File: src/rtl/alu_pkg.sv
// Shared types and helpers for the ALU-sharing controller.
// Op codes above OP_MAX are rejected with an error response.
package alu_pkg;

    localparam int OP_MAX = 5;

    typedef enum logic [2:0] {
        OP_SUM = 3'd0,
        OP_SUB = 3'd1,
        OP_AND = 3'd2,
        OP_OR  = 3'd3,
        OP_SHL = 3'd4,
        OP_SHR = 3'd5
    } alu_op_t;

    typedef enum logic [1:0] {
        IDLE = 2'd0,
        EXEC = 2'd1,
        RESP = 2'd2
    } ctrl_state_t;

    function automatic logic op_legal(input logic [2:0] op);
        return (int'(op) <= OP_MAX);
    endfunction

endpackage

File: src/rtl/alu_rr_arb2.sv
// Two-way round-robin grant: on a tie the requester that did not win last time is chosen.
module alu_rr_arb2 (
    input  logic valid0,
    input  logic valid1,
    input  logic last_grant,
    output logic grant0,
    output logic grant1
);

    // Combinational grant decode
    always_comb begin
        grant0 = 1'b0;
        grant1 = 1'b0;
        case ({valid1, valid0})
            2'b01: grant0 = 1'b1;
            2'b10: grant1 = 1'b1;
            2'b11: begin
                if (last_grant) begin
                    grant0 = 1'b1;
                end else begin
                    grant1 = 1'b1;
                end
            end
            default: begin
                grant0 = 1'b0;
                grant1 = 1'b0;
            end
        endcase
    end

endmodule

File: src/rtl/alu_share_ctrl.sv
// Shares one combinational 8-bit ALU between two valid/ready requesters,
// one operation in flight: IDLE accepts, EXEC samples the ALU, RESP hands back.
module alu_share_ctrl
    import alu_pkg::*;
#(
    parameter int CNT_W = 16
) (
    input  logic             clk,
    input  logic             rst,
    input  logic             req0_valid,
    output logic             req0_ready,
    input  logic [2:0]       req0_op,
    input  logic [7:0]       req0_a,
    input  logic [7:0]       req0_b,
    input  logic             req1_valid,
    output logic             req1_ready,
    input  logic [2:0]       req1_op,
    input  logic [7:0]       req1_a,
    input  logic [7:0]       req1_b,
    output logic             rsp0_valid,
    input  logic             rsp0_ready,
    output logic [7:0]       rsp0_data,
    output logic             rsp0_err,
    output logic             rsp1_valid,
    input  logic             rsp1_ready,
    output logic [7:0]       rsp1_data,
    output logic             rsp1_err,
    output logic [2:0]       alu_op,
    output logic [7:0]       alu_a,
    output logic [7:0]       alu_b,
    input  logic [7:0]       alu_r,
    output logic             busy,
    output logic [CNT_W-1:0] ops_done
);

    ctrl_state_t      state_r;
    ctrl_state_t      next_state_s;
    logic             grant0_s;
    logic             grant1_s;
    logic             req_hs_s;
    logic             rsp_hs_s;
    logic             last_grant_r;
    logic             owner_r;
    logic [2:0]       op_r;
    logic [7:0]       a_r;
    logic [7:0]       b_r;
    logic [7:0]       result_r;
    logic             err_r;
    logic [CNT_W-1:0] ops_done_r;

    alu_rr_arb2 u_arb (
        .valid0     (req0_valid),
        .valid1     (req1_valid),
        .last_grant (last_grant_r),
        .grant0     (grant0_s),
        .grant1     (grant1_s)
    );

    // A grant in IDLE is itself the handshake, since ready follows the grant there.
    assign req_hs_s = (state_r == IDLE) && (grant0_s || grant1_s);
    assign rsp_hs_s = (state_r == RESP) && (owner_r ? rsp1_ready : rsp0_ready);

    // State register
    always_ff @(posedge clk or posedge rst) begin
        if (rst) begin
            state_r <= IDLE;
        end else begin
            state_r <= next_state_s;
        end
    end

    // Next-state logic
    always_comb begin
        next_state_s = state_r;
        case (state_r)
            IDLE: begin
                if (req_hs_s) begin
                    next_state_s = EXEC;
                end else begin
                    next_state_s = IDLE;
                end
            end
            EXEC: next_state_s = RESP;
            RESP: begin
                if (rsp_hs_s) begin
                    next_state_s = IDLE;
                end else begin
                    next_state_s = RESP;
                end
            end
            default: next_state_s = IDLE;
        endcase
    end

    // Handshake outputs decoded from state and owner
    always_comb begin
        req0_ready = 1'b0;
        req1_ready = 1'b0;
        rsp0_valid = 1'b0;
        rsp1_valid = 1'b0;
        busy       = 1'b0;
        case (state_r)
            IDLE: begin
                req0_ready = grant0_s;
                req1_ready = grant1_s;
            end
            EXEC: busy = 1'b1;
            RESP: begin
                busy       = 1'b1;
                rsp0_valid = ~owner_r;
                rsp1_valid = owner_r;
            end
            default: busy = 1'b1;
        endcase
    end

    // Command latch, result capture and arbitration history
    always_ff @(posedge clk or posedge rst) begin
        if (rst) begin
            owner_r      <= 1'b0;
            op_r         <= 3'd0;
            a_r          <= 8'd0;
            b_r          <= 8'd0;
            result_r     <= 8'd0;
            err_r        <= 1'b0;
            last_grant_r <= 1'b1;
        end else begin
            if (req_hs_s) begin
                owner_r <= grant1_s;
                op_r    <= grant1_s ? req1_op : req0_op;
                a_r     <= grant1_s ? req1_a  : req0_a;
                b_r     <= grant1_s ? req1_b  : req0_b;
            end
            // Illegal op codes never look at alu_r, whatever the ALU drives.
            if (state_r == EXEC) begin
                if (op_legal(op_r)) begin
                    result_r <= alu_r;
                    err_r    <= 1'b0;
                end else begin
                    result_r <= 8'd0;
                    err_r    <= 1'b1;
                end
            end
            if (rsp_hs_s) begin
                last_grant_r <= owner_r;
            end
        end
    end

    // Saturating count of completed responses
    always_ff @(posedge clk or posedge rst) begin
        if (rst) begin
            ops_done_r <= {CNT_W{1'b0}};
        end else if (rsp_hs_s && (ops_done_r != {CNT_W{1'b1}})) begin
            ops_done_r <= ops_done_r + {{(CNT_W-1){1'b0}}, 1'b1};
        end
    end

    assign alu_op    = op_r;
    assign alu_a     = a_r;
    assign alu_b     = b_r;
    assign rsp0_data = result_r;
    assign rsp1_data = result_r;
    assign rsp0_err  = err_r;
    assign rsp1_err  = err_r;
    assign ops_done  = ops_done_r;

endmodule

File: config.mk
export PLATFORM = ihp-sg13g2
export DESIGN_NAME = alu_share_ctrl
export DESIGN_NICKNAME = d
export VERILOG_FILES = /design/src/rtl/alu_pkg.sv /design/src/rtl/alu_rr_arb2.sv /design/src/rtl/alu_share_ctrl.sv
export SDC_FILE = /design/constraint.sdc
export NUM_CORES = 1
export LEC_CHECK = 0
export BUFFER_PORTS_ARGS = -buffer_cell sg13g2_buf_4
export CAP_MARGIN = 20
export CORE_ASPECT_RATIO = 1.75
export CORE_MARGIN = 30
export CORE_UTILIZATION = 52
export DETAILED_ROUTE_END_ITERATION = 10
export GPL_ROUTABILITY_DRIVEN = 0
export PLACE_DENSITY = 0.95
export SYNTH_ARGS = -nofsm -noshare
export SYNTH_HDL_FRONTEND = slang
export SYNTH_HIERARCHICAL = 1
export SYNTH_SLANG_ARGS = --single-unit
File: constraint.sdc
create_clock -name clk -period 2.98 [get_ports clk]
set_input_delay 0.149 -clock clk [delete_from_list [all_inputs] [get_ports clk]]
set_output_delay 0.149 -clock clk [all_outputs]
set_load 0.03 [all_outputs]
# Yosys cells after proc, flatten, opt, wreduce, memory -nomap -nowiden
# Index checks and enable logic that the tools add are counted.
# Widths: inputs -> output; s select.
# op_classes
add_sub_neg	1
mul	0
n_div	0
n_lt_le_gt_ge	1
eq_ne	6
shifts	0
mux	18
bitwise	1
n_reduce_logical	5
# op_table
cell	count
$mux 8	3
$add 16x1->16 const B	1
$ne 16x16->1 const B	1
$mux 1	10
$eq 2x2->1 const B	3
$pmux 2 s3	1
$eq 2x1->1 const B	2
$pmux 1 s2	2
$le 3x3->1 const B	1
$logic_and 1x1->1	3
$mux 3	1
$logic_not 2->1	1
$mux 2	1
$logic_or 1x1->1	1
$not 1->1	1
# totals
reg_bits	48
latchBits	0
ram_bits	0
mem_bits_ro	0
in_bits	52
output_inout_bits	58
mem_count	0

# Longest topological paths before layout
# depth
ltp_word	6
mapped_depth	8

# By module
# Netlist, hierarchy kept.
# modules_own_cells
module	n_inst	cells_per_inst	area_each_um2
alu_share_ctrl	1	240	4122.0
alu_rr_arb2	1	4	32.7

# Least setup slack after synthesis
# No wires, ideal clock.
# synth_timing
path_type	register to register
from	register ops_done_r[4] (netlist: ops_done[4])
to	register ops_done_r[9] (netlist: ops_done[9])
setup_ns	0.120
arrival_time_ns	0.975
t_required_ns	2.860
slack_ns	1.885
stages_incl_launch_ff	6
path_buffers	1
path_cell_list	dfrbpq_1 > and3_1 > and4_1 > buf_8 > nand4_1 > mux2_1
# synth_between
elab_chain_cells	2
# synth_rtl
element	line_no	rtl
from (decl)	alu_share_ctrl.sv:49	logic [CNT_W-1:0] ops_done_r;
from (signal assigned)	alu_share_ctrl.sv:153	ops_done_r <= {CNT_W{1'b0}};
from (signal assigned)	alu_share_ctrl.sv:155	ops_done_r <= ops_done_r + {{(CNT_W-1){1'b0}}, 1'b1};
parallel branches: the longest is 2 deep, another holds $add 16x1->16	--	
# Several ways; the timed one is not identified.
# A chain may end at the register's enable or synchronous reset.

# Worst setup path in the final report
# layout_timing
from	register last_grant_r
to	register op_r[2] (netlist: alu_op[2])
# layout_between
elab_chain_cells	4
# layout_rtl
element	line_no	rtl
from (decl)	alu_share_ctrl.sv:42	logic last_grant_r;
from (signal assigned)	alu_share_ctrl.sv:145	last_grant_r <= owner_r;
$mux 1 *	alu_rr_arb2.sv:18	if (last_grant) begin
$pmux 1 s2 *	alu_rr_arb2.sv:14	case ({valid1, valid0})
named net grant1_s	alu_share_ctrl.sv:39	logic grant1_s;
$logic_or 1x1->1	alu_share_ctrl.sv:60	assign req_hs_s = (state_r == IDLE) && (grant0_s || grant1_s);
$logic_and 1x1->1	alu_share_ctrl.sv:60	
to (signal assigned)	alu_share_ctrl.sv:130	op_r <= grant1_s ? req1_op : req0_op;
to (decl)	alu_share_ctrl.sv:44	logic [2:0] op_r;
# The timed path passes the listed nets; every way through them passes the cells marked *.

==> metrics.txt <==
Area contributors post-synth dfrbpq_1 (57%), a21oi_1 (10%), nor2b_1 (4.4%), nor2_1 (4.2%), buf_1 (3.0%); Primary FF master, synth dfrbpq_1; initial antenna violation count 0; placed inst area between 5000 and 6000 um^2; DRT iter0 DRCs 95; Slowest-stage cell, CP a21oi_1; clk slew on worst S/H paths 50 ps; Worst-Skew Late Latency roughly 230 ps; Worst R2R Setup Slack roughly 1500 ps; Vert. Die Dim around 180 um; number of global-route vias before repair around 2100; Cell Chain, Critical Path inv_1 > a21oi_1 > nor2_1 > nor2b_1 > buf_1 > buf_1 > buf_1 > nor2_1 > a21oi_1; Setup TNS Final 0 ps; Crit Reg-Reg Startpoint last_grant_r; crit-path max cell delay 220 ps; via/cell ratio 5.861; Worst Clk Skew roughly 5.4 ps; TritonCTS clock tree done; max-fanout violation count 0; synthesized flop and latch total 48; Synth Net Count slightly below 300; Die X ~130 um; Root Driver buf_4; via count 2116; Setup violations, final 0; largest family of logic cells by synthesized area simple AND/OR/NAND/NOR gates; area grow syn2layout 40.57%; Max Clk Rate 658.8 MHz; sequential share of the synthesized area around 57%; max-slew violation count 0; Compound-Gate Fraction of Synth Area 14.27%; CTS sink count 48; Rel. slew slack about four fifths; largest area contributor in the netlist dfrbpq_1; CP required slightly above 3000 ps; GRT Total Usage under 10%; H-Tree Depth 3; Port Buffer Count 109; Max-cap violations 0; RSZ-0062 raised after global routing no; Syn Inst Count approximately 240; Pre-antenna DRT Iters 4; outcome complete, no violations; Max clock buf depth 2; most frequent cells after synthesis dfrbpq_1 (48), a21oi_1 (47), nor2_1 (24); Worst Tran Pin Value ~450 ps; PD cells 429.7 nW/um^2; DP HPWL a little over 9000 um; WS Path Type reg -> reg; first-pass GRT wire length approximately 16000 um; grt ovf 0; Metal4 WL approximately 280 um; CTS resizes 0; core region area around 8000 um^2; synth unique cells 23; syn avg cell area between 15 and 20 um^2; share of cells above drive strength 1 between 30% and 40%; WP buf/inv 4; largest net degree at the start of global routing 9; Lkg Pwr 173.0 nW; synthesized area slightly above 4000 um^2; CP most frequent cell buf_1; total I/O pin count 110; Worst Setup EP alu_op[2]; die area 22740 um^2; final wirelength approximately 11000 um; Worst Setup End Kind register; Worst R2R End alu_op[2]; post-synthesis xor/xnor area fraction around 2.1%; Worst Hold Class in -> reg; FF-to-FF path depth 9; DR WL/cell 30.24 um; synth warn 4; cts hold-fix bufs 0; Critical Path Source last_grant_r; final worst path period share between 50 and 60%; CP Max Fanout 8; Residual DRC 0; Max IR drop VDD around 0.0054 V; Nets 415; post-synth top area share between 50% and 60%; Initial Utilization ~53%; Final Cell Area a little under 6000 um^2; tap cells 0; CP delay by family, top buffers and inverters; remaining antenna violation count 0; # diodes 0; Metal2 WL ~6600 um; minimum clock period approximately 1500 ps; final hold viol count 0; wire length on Metal3 4011 um; post-synthesis simple-gate area fraction ~18%; fraction of synthesized area in multiplexers around 2.6%; number of buffers created by CTS 9; startpoint types register; Placement Rows 31; Critical Path AT about 1600 ps; count leader, synth dfrbpq_1; setup bufs post-CTS 0; WP depth 9
## tightest hold or removal path: cells and delay by family
| kind | cells | cell delay, ps |
|---|---|---|
| buffers and inverters | 2 | 90 |
| AOI/OAI and AO/OA | 1 | 60 |
## sequential cells by signal (all words and copies together) (netlist names)
name / flops
rsp0_data: 8
alu_b: 8
last_grant_r: 1
owner_r: 1
alu_a: 8
alu_op: 3
state_r: 2
ops_done: 16
rsp0_err: 1
## kinds of logic (layout without fill, tap and decap cells)
kind of cell	Yosys count	count (layout)
compound gates	63	63
xor+xnor	6	6
buf+inv	37	154
flops	48	48
mux	6	6
simple gates	84	84
## cell type report
type / count / area [um^2]
multi-input cells: 159 / 1546
clock buffers: 9 / 130.6
inverters: 17 / 92.53
repair buffers: 128 / 1720
fillers: 360 / 2034
flip-flops and latches: 48 / 2351
## layer usage
metal   up-vias  share of wire (%)  track usage [%]
Metal1     1089                  -                -
Metal2      973                 61            19.69
Metal3       52                 37            8.810
Metal4        2                2.6           0.1439
Metal5        -              0.027                0
## how the worst min path moves through the flow
stage / startpoint / to / slack (ps) / depth (start not counted)
after global routing: alu_r[7] / rsp0_data[7] / 80 / 3
after detailed placement: alu_b[1] / alu_b[1] / 300 / 2
after CTS: alu_r[2] / rsp0_data[2] / 90 / 3
after global placement: alu_b[1] / alu_b[1] / 290 / 2
final: alu_r[2] / rsp0_data[2] / 100 / 3
after floorplan: alu_r[0] / rsp0_data[0] / 260 / 2
## layout by cell type, fill, tap and decap left out
cell | synthesis | layout
buf_4 | 0 | 118
dfrbpq_1 | 48 | 48
a21oi_1 | 47 | 47
nor2_1 | 24 | 24
nor2b_1 | 20 | 20
buf_1 | 17 | 19
inv_1 | 17 | 17
and2_1 | 9 | 9
nand2_1 | 8 | 8
a22oi_1 | 8 | 8
mux2_1 | 6 | 6
o21ai_1 | 6 | 6
and4_1 | 5 | 5
xnor2_1 | 5 | 5
and3_1 | 4 | 4
nand3_1 | 4 | 4
nand2b_1 | 4 | 4
nand4_1 | 4 | 4
a21o_1 | 2 | 2
nor2b_2 | 1 | 1
or2_1 | 1 | 1
xor2_1 | 1 | 1
## stage by stage
step / power (mW) / hold WS (ps) / util [%] / setup WS (ps) / std cells
3_5_place_dp: 2.296 / 295.4 / 72.51 / 1491 / 352
4_1_cts: 2.534 / 85.93 / 74.17 / 1490 / 361
3_3_place_gp: 2.266 / 294.4 / 72.51 / 1606 / 352
5_1_grt: 2.632 / 81.73 / 74.17 / 1314 / 361
6_report: 2.510 / 98.21 / 74.17 / 1462 / 361
2_1_floorplan: 1.813 / 259.8 / - / 1784 / 244
## power breakdown
part | internal, mW | total (mW) | switching (mW)
Combinational | 0.422 | 0.974 | 0.553
Clock | 0.111 | 0.237 | 0.126
Sequential | 1.19 | 1.30 | 0.113
Total | 1.72 | 2.51 | 0.791
(Power assumes the default switching activity.)
